File: src/rtl/i2s_dac_tx.sv
// Stereo I2S master transmitter: BCLK/LRCK generation, one-bit-delayed
// MSB-first serialization of double-buffered 16-bit L/R sample pairs.
module i2s_dac_tx #(
   parameter int BCLK_HALF = 8,
   parameter int SLOT_BITS = 32
) (
   input  logic        Clk,
   input  logic        Reset,
   input  logic [15:0] Sample_L,
   input  logic [15:0] Sample_R,
   input  logic        Sample_valid,
   output logic        Sample_ready,
   output logic        BCLK,
   output logic        LRCK,
   output logic        DACDAT,
   output logic        Frame_start,
   output logic        Underrun
);

   localparam int FRAME_BITS = 2 * SLOT_BITS;
   localparam int DW = $clog2(BCLK_HALF);
   localparam int BW = $clog2(FRAME_BITS);

   localparam logic [DW-1:0] DIV_LAST = DW'(BCLK_HALF - 1);
   localparam logic [BW-1:0] BIT_LAST = BW'(FRAME_BITS - 1);
   localparam logic [BW-1:0] SLOT_LEN = BW'(SLOT_BITS);
   localparam logic [BW-1:0] MSB_POS  = BW'(1);
   localparam logic [BW-1:0] LSB_POS  = BW'(16);

   logic [DW-1:0] div_cnt_q, div_cnt_d;
   logic [BW-1:0] bit_cnt_q, bit_cnt_d;
   logic          bclk_q, bclk_d;
   logic          lrck_q, lrck_d;
   logic          dacdat_q, dacdat_d;
   logic          frame_start_q, frame_start_d;
   logic          underrun_q, underrun_d;
   logic          full_q, full_d;
   logic [15:0]   hold_l_q, hold_l_d;
   logic [15:0]   hold_r_q, hold_r_d;
   logic [15:0]   sh_l_q, sh_l_d;
   logic [15:0]   sh_r_q, sh_r_d;

   logic          div_wrap;
   logic          fall;
   logic          load;
   logic          accept;
   logic          in_right;
   logic          data_slot;
   logic [BW-1:0] slot_k;

   // Bit timing: the divider wrap toggles BCLK, a falling toggle steps bit_cnt.
   always_comb begin
      div_wrap  = (div_cnt_q == DIV_LAST);
      fall      = div_wrap & bclk_q;
      load      = fall & (bit_cnt_q == BIT_LAST);
      accept    = Sample_valid & ~full_q;
      div_cnt_d = div_wrap ? '0 : div_cnt_q + 1'b1;
      bclk_d    = bclk_q ^ div_wrap;
      bit_cnt_d = bit_cnt_q;
      if (fall) begin
         bit_cnt_d = (bit_cnt_q == BIT_LAST) ? '0 : bit_cnt_q + 1'b1;
      end
      in_right  = (bit_cnt_d >= SLOT_LEN);
      slot_k    = in_right ? bit_cnt_d - SLOT_LEN : bit_cnt_d;
      data_slot = (slot_k >= MSB_POS) && (slot_k <= LSB_POS);
   end

   always_comb begin
      lrck_d        = lrck_q;
      dacdat_d      = dacdat_q;
      frame_start_d = 1'b0;
      underrun_d    = 1'b0;
      full_d        = full_q;
      hold_l_d      = hold_l_q;
      hold_r_d      = hold_r_q;
      sh_l_d        = sh_l_q;
      sh_r_d        = sh_r_q;

      if (fall) begin
         lrck_d   = in_right;
         dacdat_d = 1'b0;
         if (data_slot && in_right) begin
            dacdat_d = sh_r_q[15];
            sh_r_d   = {sh_r_q[14:0], 1'b0};
         end else if (data_slot) begin
            dacdat_d = sh_l_q[15];
            sh_l_d   = {sh_l_q[14:0], 1'b0};
         end
      end

      // Load lands on slot offset 0, so it never collides with a shift.
      if (load) begin
         frame_start_d = 1'b1;
         if (full_q) begin
            sh_l_d = hold_l_q;
            sh_r_d = hold_r_q;
            full_d = 1'b0;
         end else if (accept) begin
            sh_l_d = Sample_L;
            sh_r_d = Sample_R;
         end else begin
            sh_l_d     = '0;
            sh_r_d     = '0;
            underrun_d = 1'b1;
         end
      end else if (accept) begin
         hold_l_d = Sample_L;
         hold_r_d = Sample_R;
         full_d   = 1'b1;
      end
   end

   always_ff @(posedge Clk) begin
      if (Reset) begin
         div_cnt_q     <= '0;
         bit_cnt_q     <= BIT_LAST;
         bclk_q        <= 1'b0;
         lrck_q        <= 1'b0;
         dacdat_q      <= 1'b0;
         frame_start_q <= 1'b0;
         underrun_q    <= 1'b0;
         full_q        <= 1'b0;
         hold_l_q      <= '0;
         hold_r_q      <= '0;
         sh_l_q        <= '0;
         sh_r_q        <= '0;
      end else begin
         div_cnt_q     <= div_cnt_d;
         bit_cnt_q     <= bit_cnt_d;
         bclk_q        <= bclk_d;
         lrck_q        <= lrck_d;
         dacdat_q      <= dacdat_d;
         frame_start_q <= frame_start_d;
         underrun_q    <= underrun_d;
         full_q        <= full_d;
         hold_l_q      <= hold_l_d;
         hold_r_q      <= hold_r_d;
         sh_l_q        <= sh_l_d;
         sh_r_q        <= sh_r_d;
      end
   end

   assign Sample_ready = ~full_q;
   assign BCLK         = bclk_q;
   assign LRCK         = lrck_q;
   assign DACDAT       = dacdat_q;
   assign Frame_start  = frame_start_q;
   assign Underrun     = underrun_q;

endmodule

File: config.mk
export PLATFORM = ihp-sg13g2
export DESIGN_NAME = i2s_dac_tx
export DESIGN_NICKNAME = d
export VERILOG_FILES = /design/src/rtl/i2s_dac_tx.sv
export SDC_FILE = /design/constraint.sdc
export NUM_CORES = 1
export LEC_CHECK = 0
export BUFFER_PORTS_ARGS = -buffer_cell sg13g2_buf_2
export CORE_UTILIZATION = 53
export DETAILED_ROUTE_END_ITERATION = 7
export MAX_ROUTING_LAYER = Metal4
export PLACE_DENSITY_LB_ADDON = 0.12
export SYNTH_ARGS = -nofsm -noshare
export SYNTH_HDL_FRONTEND = slang
export SYNTH_SLANG_ARGS = --single-unit
File: constraint.sdc
create_clock -name Clk -period 1.05 [get_ports Clk]
set_input_delay 0.105 -clock Clk [delete_from_list [all_inputs] [get_ports Clk]]
set_output_delay 0.105 -clock Clk [all_outputs]
set_load 0.02 [all_outputs]
==> results.txt, run 1 <==
----------------------------------------------------
[Power and ir drop]
  Switching power of the nets ... 1.11 mW
  Maximum ir drop on the vdd rail ... 8.83 mV
  Combinational share of power ... 10.5%
  Switching power share of the total ... 16.3%
  Power density relative to cell area ... 601 nW/um^2
  Internal Power ... 5.66 mW
  Leak pwr ... 288 nW
  Portion of total power attributed to sequential cells ... 61.5%
  Part of the total power dissipated in the clock network ... 28.0%
  Total Power ... 6.77 mW

[Global route]
  All-layer global routing usage ... 12.0%
  Global-route wire length before repair ... 24100 um
  Vias in the first global route ... 3976
  Remaining global-route overflow ... 0
  Antenna violations before repair ... 0
  Maximum number of pins on one net before global-route repair ... 17

[Min path]
  Worst hold path type ... input port to flip-flop

[Setup path]
  Arrival @ worst endpoint ... 1.36 ns
  Crit start category ... flip-flop
  Slowest cell on the critical path ... and4_2
  Data required time of the critical path ... 1.27 ns
  Critical setup path kind ... flip-flop to flip-flop
  Buffering stage count on the worst path with inverters included ... 3
  Largest delay share family, worst path ... simple AND/OR/NAND/NOR gates
  Largest stage delay on the critical path ... 0.22 ns
  Largest driver fanout on the critical path ... 7
  Cells traversed along the worst timing path ... and4_2 -> and3_2 -> buf_8 -> buf_16 -> mux2_1 -> a22oi_1 -> inv_1
  Critical Path Sink Type ... flip-flop

[Placement]
  HPWL after detailed placement ... 10200 um
  Port-buffer cells ... 40
  Placed cell area ... 9220 um^2
  Placer's final routability congestion estimate ... 0.582

[Detailed routing]
  Number of design rule violations left after detail routing ... 0
  Pre-antenna DRT Iters ... 4
  Routed wl Metal4 ... 606 um
  Initial DRC count ... 192
  Post-detailed-route via-to-cell ratio ... 5.39
  Post-route ant nets ... 0
  Metal3 wire length ... 5880 um
  Total via count in the routed design ... 3884
  DR WL/cell ... 21.3 um
  Routed Wire Length ... 15300 um
  Metal2 wire length ... 8840 um

[Yosys]
  Yosys cell types ... 29
  #FFs+latches synth ... 79
  Post-synth top flop ... dfrbpq_1
  Synthesized netlist cell count ... 489
  Post-synthesis average cell area ... 15.7 um^2
  Proportion of synthesized chip area in sequential cells ... 50.4%
  Synthesis Warnings ... 1
  Post-synthesis instance area ... 7680 um^2

[Clock network]
  Clock Tree Root ... buf_4
  Clk buf depth ... 2
  TritonCTS clock tree ... built
  Clk Latency, worst-skew pair ... 0.33 ns
  Clock buffers created by TritonCTS ... 17
  Max H-tree Level ... 4
  TritonCTS sink count ... 79
  Clock slew at the register clock pins of the worst setup and hold paths ... 0.03 ns

[STA]
  Time the final worst path needs with I/O delays and setup ... 1.15 ns
  Final Slew Violations ... 0
  Actual slew at the worst max-slew pin ... 0.259 ns
  RSZ-0062 raised after global routing ... true
  Final Skew ... 0.00825 ns
  Fin crit share ... 109%
  Count of final setup violators ... 64
  Tightest slew margin relative to the limit ... 89.7%
  Fmax ... 871 MHz
  Final worst-path setup slack ... -0.0975 ns
  Final hold vios ... 0
  Number of max-fanout violations in the final report ... 1

[Die]
  Initial core utilization ... 54.6%
  Placeable core area ... 14100 um^2
  # rows ... 31
  Area enclosed by the die boundary ... 24100 um^2
  Tap cell instance count ... 0
  Overall die width ... 155 um
  # IOs ... 41
  Die height ... 155 um

[Cells and area]
  Proportion of layout cells with a drive suffix above 1 ... 33.5%
  Final non-filler cell area ... 11300 um^2
  Antenna diode count ... 0
  Final Net Count ... 756
  Synth-to-Final Area Change ... 46.8%

[Run]
  Max-cap viol count ... 0

[Outcome]
  Failing checks ... max-fanout violations, negative setup slack
  Outcome ... finished with violations

----------------------------------------------------
## worst min-delay path, delay by kind of cell
family	cells	cell delay (ns)
AOI/OAI and AO/OA	1	0.09
buffers and inverters	2	0.14
## power groups by stage
stage,logic [mW],registers [mW],clock network [mW]
floorplan,0.291,4.19,0
global placement,0.460,4.19,0
detailed placement,0.466,4.19,0
CTS,0.646,4.16,1.95
global route,0.765,4.16,2.07
finish,0.711,4.16,1.89
## cells in the final DEF (no fill, tap or decap), types with 7 or more instances in the layout
master          n
nor2_2         11
nand2_1        45
inv_1          35
a22oi_1        33
buf_8          47
buf_16         13
nand2_2        64
tiehi          79
nor2_1         30
dlygate4sd3_1  33
buf_4           7
nor2b_1        16
o21ai_1        48
buf_1          42
buf_2          53
dfrbpq_1       76
a21oi_2        35
mux2_1         15
## registers in the layout, summed over array words and instances (netlist names), 3 cells and up
register,flops
sh_l_q,16
div_cnt_q,3
hold_r_q,16
sh_r_q,16
bit_cnt_q,6
hold_l_q,16
## timing repair
action	in CTS	in global routing
pin swaps	44	29
resized for setup	88	46
hold buffers	33	0
gates cloned	0	0
setup endpoints to repair	66	71
endpoints found under the hold margin	32	0
setup buffers	15	10
## path summary, 6_finish.rpt
kind / start / slack (ns) / end / cells past startpoint
min: Sample_valid / 0.06 / full_q / 3
min reg2reg: hold_l_q[11] / 0.29 / hold_l_q[11] / 2
max: div_cnt_q[1] / -0.1 / sh_r_q[6] / 7
max reg2reg: div_cnt_q[1] / -0.1 / sh_r_q[6] / 7
## through the flow
step | setup TNS, ns | utilization [%] | hold slack, ns | setup WS [ns] | std cells
floorplan | -2.43 | - | 0.211 | -0.0987 | 567
finish | -4.09 | 80.1 | 0.0583 | -0.0975 | 720
CTS | -3.17 | 77.3 | 0.0392 | -0.0973 | 710
global route | -7.42 | 80.1 | 0.0467 | -0.173 | 720
detailed placement | -5.62 | 65.6 | 0.289 | -0.149 | 644
global placement | -4.36 | 65.6 | 0.281 | -0.0933 | 644
## metal layers
layer	up-vias	GRT usage [%]	share of wire [%]
Metal2	1710	23.3	58
Metal1	2059	-	-
Metal3	115	12.6	38
Metal5	-	-	0
Metal4	0	0	4.0
## cell usage after synthesis (5+ instances only)
library cell    n  area, um^2
nor2_2          6        65.3
inv_1          34         185
a22oi_1        33         358
buf_8          12         283
xor2_1          5        72.6
o21ai_1        48         435
buf_1          12        87.1
nand3_1         5        45.4
buf_4           5        72.6
and2_1          5        45.4
mux2_1         15         272
nand2_1       108         784
dfrbpq_1       79        3870
nor2b_1        17         154
nor2_1         35         254
a21oi_1        36         327
buf_2          14         127
## logic make-up (layout without fill, tap and decap cells)
logic type                after synthesis  count (layout)  synth area share (%)
AOI/OAI and AO/OA                     121             121                  15.3
xor gates and xnor gates                8               8                  1.51
buffers and inverters                  77             230                  9.83
DFF                                    79              79                  50.4
muxes                                  15              15                  3.55
other                                   1              79                0.0946
and+or+nand+nor                       188             188                  19.3
## final cells by class
cell class | instances | area (um^2)
Clock buffer | 17 | 392
Clock inverter | 1 | 5.44
Fill cell | 523 | 2790
Inverter | 34 | 185
Multi-Input combinational cell | 332 | 3510
Sequential cell | 79 | 3880
Tie cell | 79 | 573
Timing Repair Buffer | 178 | 2730
No activity file was read; power rests on OpenSTA's default activity.
==> run 2, diff against run 1 <==
--- a/config.mk
+++ b/config.mk
@@ -5,8 +5,9 @@
 export SDC_FILE = /design/constraint.sdc
 export NUM_CORES = 1
 export LEC_CHECK = 0
+export ABC_AREA = 1
 export BUFFER_PORTS_ARGS = -buffer_cell sg13g2_buf_2
-export CORE_UTILIZATION = 53
+export CORE_UTILIZATION = 59
 export DETAILED_ROUTE_END_ITERATION = 7
 export MAX_ROUTING_LAYER = Metal4
 export PLACE_DENSITY_LB_ADDON = 0.12
==> constraint.sdc (replaced) <==
create_clock -name Clk -period 1.3 [get_ports Clk]
set_input_delay 0.13 -clock Clk [delete_from_list [all_inputs] [get_ports Clk]]
set_output_delay 0.13 -clock Clk [all_outputs]
set_load 0.02 [all_outputs]
==> results.txt, run 2 <==
----------------------------------------------------
[Power and ir drop]
  Maximum ir drop on the vdd rail ... 12.2 mV
  Leak pwr ... 196 nW
  Switching power share of the total ... 17.3%
  Internal Power ... 4.62 mW
  Power density relative to cell area ... 508 nW/um^2
  Part of the total power dissipated in the clock network ... 31.5%
  Portion of total power attributed to sequential cells ... 60.7%
  Switching power of the nets ... 0.962 mW
  Combinational share of power ... 7.8%
  Total Power ... 5.58 mW

[Detailed routing]
  Initial DRC count ... 519
  Post-detailed-route via-to-cell ratio ... 6.08
  Post-route ant nets ... 0
  Metal2 wire length ... 10400 um
  Pre-antenna DRT Iters ... 5
  Routed wl Metal4 ... 2020 um
  Routed Wire Length ... 19400 um
  Number of design rule violations left after detail routing ... 0
  DR WL/cell ... 25.0 um
  Total via count in the routed design ... 4738
  Metal3 wire length ... 7060 um

[Global route]
  All-layer global routing usage ... 14.5%
  Vias in the first global route ... 4281
  Maximum number of pins on one net before global-route repair ... 17
  Antenna violations before repair ... 0
  Global-route wire length before repair ... 26800 um
  Remaining global-route overflow ... 0

[Placement]
  Port-buffer cells ... 40
  Placed cell area ... 9220 um^2
  HPWL after detailed placement ... 11100 um
  Placer's final routability congestion estimate ... 0.613

[STA]
  Summed negative setup slack over all endpoints ... -16.09 ns
  Fin crit share ... 129%
  Final Slew Violations ... 0
  Final Skew ... 0.00498 ns
  Actual slew at the worst max-slew pin ... 0.217 ns
  Worst slack on hold paths ... 0.00907 ns
  Count of final setup violators ... 67
  Number of max-fanout violations in the final report ... 1
  Fmax ... 597 MHz
  Tightest slew margin relative to the limit ... 91.4%
  Final hold vios ... 0
  Final worst-path setup slack ... -0.376 ns
  RSZ-0062 raised after global routing ... true
  Time the final worst path needs with I/O delays and setup ... 1.68 ns

[Clock network]
  Clk buf depth ... 2
  TritonCTS sink count ... 79
  Clock slew at the register clock pins of the worst setup and hold paths ... 0.03 ns
  TritonCTS clock tree ... built
  Max H-tree Level ... 4
  Clock Tree Root ... buf_4
  Clk Latency, worst-skew pair ... 0.34 ns
  Clock buffers created by TritonCTS ... 17

[Yosys]
  Post-synthesis average cell area ... 14.8 um^2
  Fraction of the mapped netlist area in simple logic gates ... 23.1%
  #FFs+latches synth ... 79
  Proportion of synthesized chip area in sequential cells ... 50.5%
  Synthesized netlist cell count ... 517
  Synthesized-area fraction occupied by ao, oa, aoi and oai cells ... 17.0%
  Share of cell area taken by muxes after synthesis ... 0%
  Post-synth top cells ... dfrbpq_1, nor2_1, a21oi_1
  Post-synth top flop ... dfrbpq_1
  Leading cell type by number of instances after synthesis ... dfrbpq_1
  Cell types occupying the most area after synthesis ... dfrbpq_1, a21oi_1, nor2_1, nand2_1, nand3_1
  Dominant combinational cell family by area after synthesis ... simple AND/OR/NAND/NOR gates
  Area share of the leading cell type in the synthesized netlist ... 50.5%
  Post-synthesis share of cell area spent on xor and xnor gates ... 0.379%
  Biggest area consumer among synthesized cells ... dfrbpq_1
  Yosys cell types ... 24
  Synthesis Warnings ... 1
  Post-synthesis instance area ... 7660 um^2

[Setup path]
  Largest stage delay on the critical path ... 0.20 ns
  Data required time of the critical path ... 1.52 ns
  Slowest cell on the critical path ... dfrbpq_2
  R2r endpoint ... sh_r_q[12]
  Buffering stage count on the worst path with inverters included ... 4
  Worst Setup SP ... div_cnt_q[1]
  Instance count on the critical path ... 16
  Crit start category ... flip-flop
  Path depth of the worst reg2reg path ... 16
  Cells traversed along the worst timing path ... buf_8 -> nand2_2 -> nor3_2 -> nand3_1 -> nand2_1 -> nand2_2 -> nor2_2 -> nand2_2 -> nand2_2 -> nand3_1 -> buf_2 -> nand2_2 -> inv_4 -> buf_8 -> nor2_2 -> nor2_2
  Critical Path Sink Type ... flip-flop
  Arrival @ worst endpoint ... 1.90 ns
  Largest driver fanout on the critical path ... 6
  Reg2reg start ... div_cnt_q[1]
  Largest delay share family, worst path ... simple AND/OR/NAND/NOR gates
  Crit-path most repeated cell ... nand2_2
  Critical setup path kind ... flip-flop to flip-flop
  Register-to-register setup slack ... -0.38 ns

[Outcome]
  Outcome ... finished with violations
  Failing checks ... max-fanout violations, negative setup slack

[Cells and area]
  Final Net Count ... 801
  Antenna diode count ... 0
  Synth-to-Final Area Change ... 43.4%
  Final non-filler cell area ... 11000 um^2
  Highest-count cells in the layout ignoring fill and taps ... buf_1, tiehi, dfrbpq_1
  Proportion of layout cells with a drive suffix above 1 ... 27.1%
  Fillers ... 370
  Commonest non-fill, non-tap cell in the layout ... buf_1

[Die]
  # IOs ... 41
  # rows ... 29
  Placeable core area ... 12400 um^2
  Area enclosed by the die boundary ... 22200 um^2
  Overall die width ... 149 um
  Die height ... 149 um
  Initial core utilization ... 61.7%
  Tap cell instance count ... 0

[Min path]
  Destination of the worst hold path ... hold_l_q[5]
  Hold Startpoint ... Sample_L[5]
  Worst hold path type ... input port to flip-flop
  Hold-critical path depth ... 3

[Run]
  Max-cap viol count ... 0

----------------------------------------------------
==> run 2: cell types whose count changed in the layout (fill, tap and decap cells not counted), moves of 30 or more <==
| cell | delta |
|---|---|
| nand3_1 | +34 |
| a21oi_2 | -30 |
| a21oi_1 | +62 |
| buf_1 | +51 |
| nor2_2 | +45 |
| nand2_2 | -43 |
==> run 2: cell type report <==
type	instances	area (um^2)	area share, %
Sequential cell	79	3880	35.3
Inverter	45	272	2.48
Timing Repair Buffer	191	2450	22.3
Clock buffer	31	494	4.49
Tie cell	79	573	5.22
Multi-Input combinational cell	353	3310	30.2
Clock inverter	1	5.44	0.0496
==> run 2: worst max-delay path by stage <==
stage	to	slack, ns
2_1_floorplan	sh_l_q[12]	-0.07
3_3_place_gp	sh_l_q[14]	-0.18
3_5_place_dp	sh_r_q[8]	-0.28
4_1_cts	sh_l_q[6]	-0.25
5_1_grt	sh_r_q[12]	-0.51
6_report	sh_r_q[12]	-0.38
==> run 2: cell families (layout without fill, tap and decap cells) <==
| logic type | after synthesis | after routing |
|---|---|---|
| AO/OA/AOI/OAI | 136 | 136 |
| XOR/XNOR | 2 | 2 |
| buffers and inverters | 84 | 268 |
| other | 1 | 79 |
| flip-flops | 79 | 79 |
| AND/OR/NAND/NOR | 215 | 215 |
==> run 2: worst register-to-register path, stage delays in order, from the launching register on <==
cell and delay (ns):
dfrbpq_2 0.20, buf_8 0.07, nand2_2 0.07, nor3_2 0.15
nand3_1 0.17, nand2_1 0.09, nand2_2 0.07, nor2_2 0.08
nand2_2 0.05, nand2_2 0.04, nand3_1 0.11, buf_2 0.14
nand2_2 0.06, inv_4 0.07, buf_8 0.09, nor2_2 0.07
nor2_2 0.04
==> run 2: per-stage QoR <==
stage / utilization (%) / setup WS [ns] / std cells
after global routing: 88.4 / -0.505 / 779
final: 88.4 / -0.376 / 779
after detailed placement: 74.2 / -0.283 / 696
after floorplan: - / -0.0742 / 595
after global placement: 74.2 / -0.180 / 696
after CTS: 83.9 / -0.255 / 759
==> run 2: routing by layer <==
metal | global-route usage (%) | share of wire, %
Metal2 | 28.9 | 53
Metal3 | 14.1 | 36
Metal4 | 0.581 | 10
Metal5 | - | 0
==> run 2: power groups by stage <==
stage / Sequential [mW] / Combinational, mW / Clock (mW)
2_1_floorplan: 3.41 / 0.191 / 0
3_3_place_gp: 3.41 / 0.304 / 0
3_5_place_dp: 3.42 / 0.314 / 0
4_1_cts: 3.38 / 0.383 / 1.75
5_1_grt: 3.39 / 0.476 / 1.88
6_report: 3.38 / 0.437 / 1.76
==> run 2: repair_timing <==
| action | 4_1_cts | 5_1_grt |
|---|---|---|
| endpoints found under the hold margin | 10 | 5 |
| gates resized for setup | 57 | 61 |
| hold buffers | 7 | 5 |
| pin swaps | 34 | 26 |
| setup buffers | 27 | 23 |
| endpoints found under the setup margin | 67 | 70 |
==> run 3, diff against run 2 <==
--- a/config.mk
+++ b/config.mk
@@ -7,6 +7,7 @@
 export LEC_CHECK = 0
 export ABC_AREA = 1
 export BUFFER_PORTS_ARGS = -buffer_cell sg13g2_buf_2
+export CORE_MARGIN = 25
 export CORE_UTILIZATION = 59
 export DETAILED_ROUTE_END_ITERATION = 7
 export MAX_ROUTING_LAYER = Metal4
@@ -14,3 +15,4 @@
 export SYNTH_ARGS = -nofsm -noshare
 export SYNTH_HDL_FRONTEND = slang
 export SYNTH_SLANG_ARGS = --single-unit
+export TNS_END_PERCENT = 30
==> results.txt, run 3 (synthesized netlist as in run 2, its figures left out) <==
----------------------------------------------------
[Outcome]
  Outcome ... finished with violations
  Failing checks ... max-fanout violations, negative setup slack

[Setup path]
  Arrival @ worst endpoint ... 2.20 ns
  Largest driver fanout on the critical path ... 5
  Data required time of the critical path ... 1.51 ns
  Critical setup path kind ... flip-flop to flip-flop
  Cells traversed along the worst timing path ... nand3_1 -> nor3_2 -> buf_1 -> buf_1 -> nand4_1 -> buf_2 -> nand2b_1 -> nand2_2 -> nand2_2 -> nand3_1 -> buf_8 -> buf_16 -> buf_8 -> nand3_1 -> nand2_1 -> nor2_1
  Path depth of the worst reg2reg path ... 16
  Crit start category ... flip-flop
  Crit-path most repeated cell ... nand3_1
  Slowest cell on the critical path ... dfrbpq_2
  Reg2reg start ... div_cnt_q[0]
  Register-to-register setup slack ... -0.69 ns
  R2r endpoint ... sh_r_q[15]
  Critical Path Sink Type ... flip-flop
  Largest stage delay on the critical path ... 0.21 ns

[Clock network]
  Clk Latency, worst-skew pair ... 0.34 ns
  TritonCTS clock tree ... built
  TritonCTS sink count ... 79
  Clock buffers created by TritonCTS ... 17
  Clk buf depth ... 2
  Clock slew at the register clock pins of the worst setup and hold paths ... 0.04 ns
  Max H-tree Level ... 4
  Clock Tree Root ... buf_4

[Global route]
  Antenna violations before repair ... 0
  All-layer global routing usage ... 13.8%
  Global-route wire length before repair ... 30000 um
  Vias in the first global route ... 4554
  Remaining global-route overflow ... 0
  Maximum number of pins on one net before global-route repair ... 17

[Detailed routing]
  Pre-antenna DRT Iters ... 5
  Routed Wire Length ... 21600 um
  DR WL/cell ... 27.4 um
  Total via count in the routed design ... 4905
  Metal3 wire length ... 7700 um
  Post-route ant nets ... 0
  Post-detailed-route via-to-cell ratio ... 6.22
  Routed wl Metal4 ... 2700 um
  Initial DRC count ... 604
  Number of design rule violations left after detail routing ... 0
  Metal2 wire length ... 11200 um

[STA]
  RSZ-0062 raised after global routing ... true
  Final Skew ... 0.00968 ns
  Time the final worst path needs with I/O delays and setup ... 1.99 ns
  Worst slack on hold paths ... 0.0141 ns
  Number of max-fanout violations in the final report ... 1
  Final worst-path setup slack ... -0.690 ns
  Count of final setup violators ... 72
  Tightest slew margin relative to the limit ... 90.8%
  Fin crit share ... 153%
  Final hold vios ... 0
  Actual slew at the worst max-slew pin ... 0.231 ns
  Final Slew Violations ... 0
  Fmax ... 503 MHz

[Cells and area]
  Sequential cell area ... 3880 um^2
  Antenna diode count ... 0
  Final Net Count ... 810
  Synth-to-Final Area Change ... 42.7%
  Commonest non-fill, non-tap cell in the layout ... buf_1
  Proportion of layout cells with a drive suffix above 1 ... 29.1%
  Area used by multi-input combinational logic ... 3360 um^2
  Fillers ... 372
  Highest-count cells in the layout ignoring fill and taps ... buf_1, tiehi, dfrbpq_1
  Final non-filler cell area ... 10900 um^2

[Min path]
  Hold-critical path depth ... 3
  Worst hold path type ... input port to flip-flop
  Hold Startpoint ... Sample_L[7]
  Destination of the worst hold path ... hold_l_q[7]

[Die]
  Area enclosed by the die boundary ... 26900 um^2
  Placeable core area ... 12400 um^2
  # rows ... 29
  Initial core utilization ... 61.7%
  Tap cell instance count ... 0
  Overall die width ... 164 um
  Die height ... 164 um
  # IOs ... 41

[Run]
  Max-cap viol count ... 0

[Placement]
  Port-buffer cells ... 40
  HPWL after detailed placement ... 12100 um
  Placer's final routability congestion estimate ... 0.614
  Placed cell area ... 9330 um^2

[Power and ir drop]
  Maximum ir drop on the vdd rail ... 16.3 mV
  Total Power ... 5.55 mW
  Power density relative to cell area ... 508 nW/um^2
  Leak pwr ... 198 nW

----------------------------------------------------
[run 3: how the worst max path moves through the flow]
| stage | startpoint | to | slack [ns] | depth (start not counted) |
|---|---|---|---|---|
| 2_1_floorplan | div_cnt_q[1] | sh_l_q[12] | -0.07 | 11 |
| 3_3_place_gp | div_cnt_q[1] | sh_r_q[2] | -0.26 | 14 |
| 3_5_place_dp | div_cnt_q[1] | sh_r_q[10] | -0.40 | 12 |
| 4_1_cts | div_cnt_q[0] | sh_r_q[11] | -0.26 | 15 |
| 5_1_grt | div_cnt_q[0] | sh_r_q[15] | -0.77 | 16 |
| 6_report | div_cnt_q[0] | sh_r_q[15] | -0.69 | 16 |
[run 3: metal layers]
layer   vias up  share of wire (%)  global-route usage, %
Metal5        -                  0                      -
Metal4        0                 12                   1.77
Metal3      379                 36                   13.1
Metal2     2297                 52                   26.6
Metal1     2229                  -                      -
[run 3: repair_timing]
action | in CTS | in global routing
pin swaps | 29 | 33
endpoints found under the hold margin | 8 | 3
hold buffers | 3 | 3
gates resized for setup | 54 | 66
setup buffers | 53 | 8
setup endpoints to repair | 70 | 75
[run 3: worst max-delay path, delay by kind of cell (launching register included)]
| family | cells | cell delay [ns] |
|---|---|---|
| AND/OR/NAND/NOR | 10 | 1.04 |
| buffers and inverters | 6 | 0.61 |
| flip-flops | 1 | 0.21 |
[run 3: stage by stage]
step	setup WS (ns)	utilization [%]	TNS (ns)	std cells
6_report	-0.690	88.0	-34.97	788
3_5_place_dp	-0.395	75.1	-20.03	704
2_1_floorplan	-0.0742	-	-3.71	595
5_1_grt	-0.771	88.0	-42.96	788
4_1_cts	-0.262	84.9	-13.96	790
3_3_place_gp	-0.262	75.0	-13.01	702
[run 3: final cells by class]
type,count,area share (%)
Multi-Input combinational cell,353,30.7
Clock inverter,1,0.0498
Timing Repair Buffer,200,21.6
Inverter,45,2.37
Sequential cell,79,35.5
Clock buffer,31,4.52
Tie cell,79,5.25
[run 3: power breakdown]
part	switching (mW)	total, mW	internal (mW)
Combinational	0.236	0.390	0.154
Sequential	0.0291	3.38	3.36
Clock	0.722	1.77	1.05
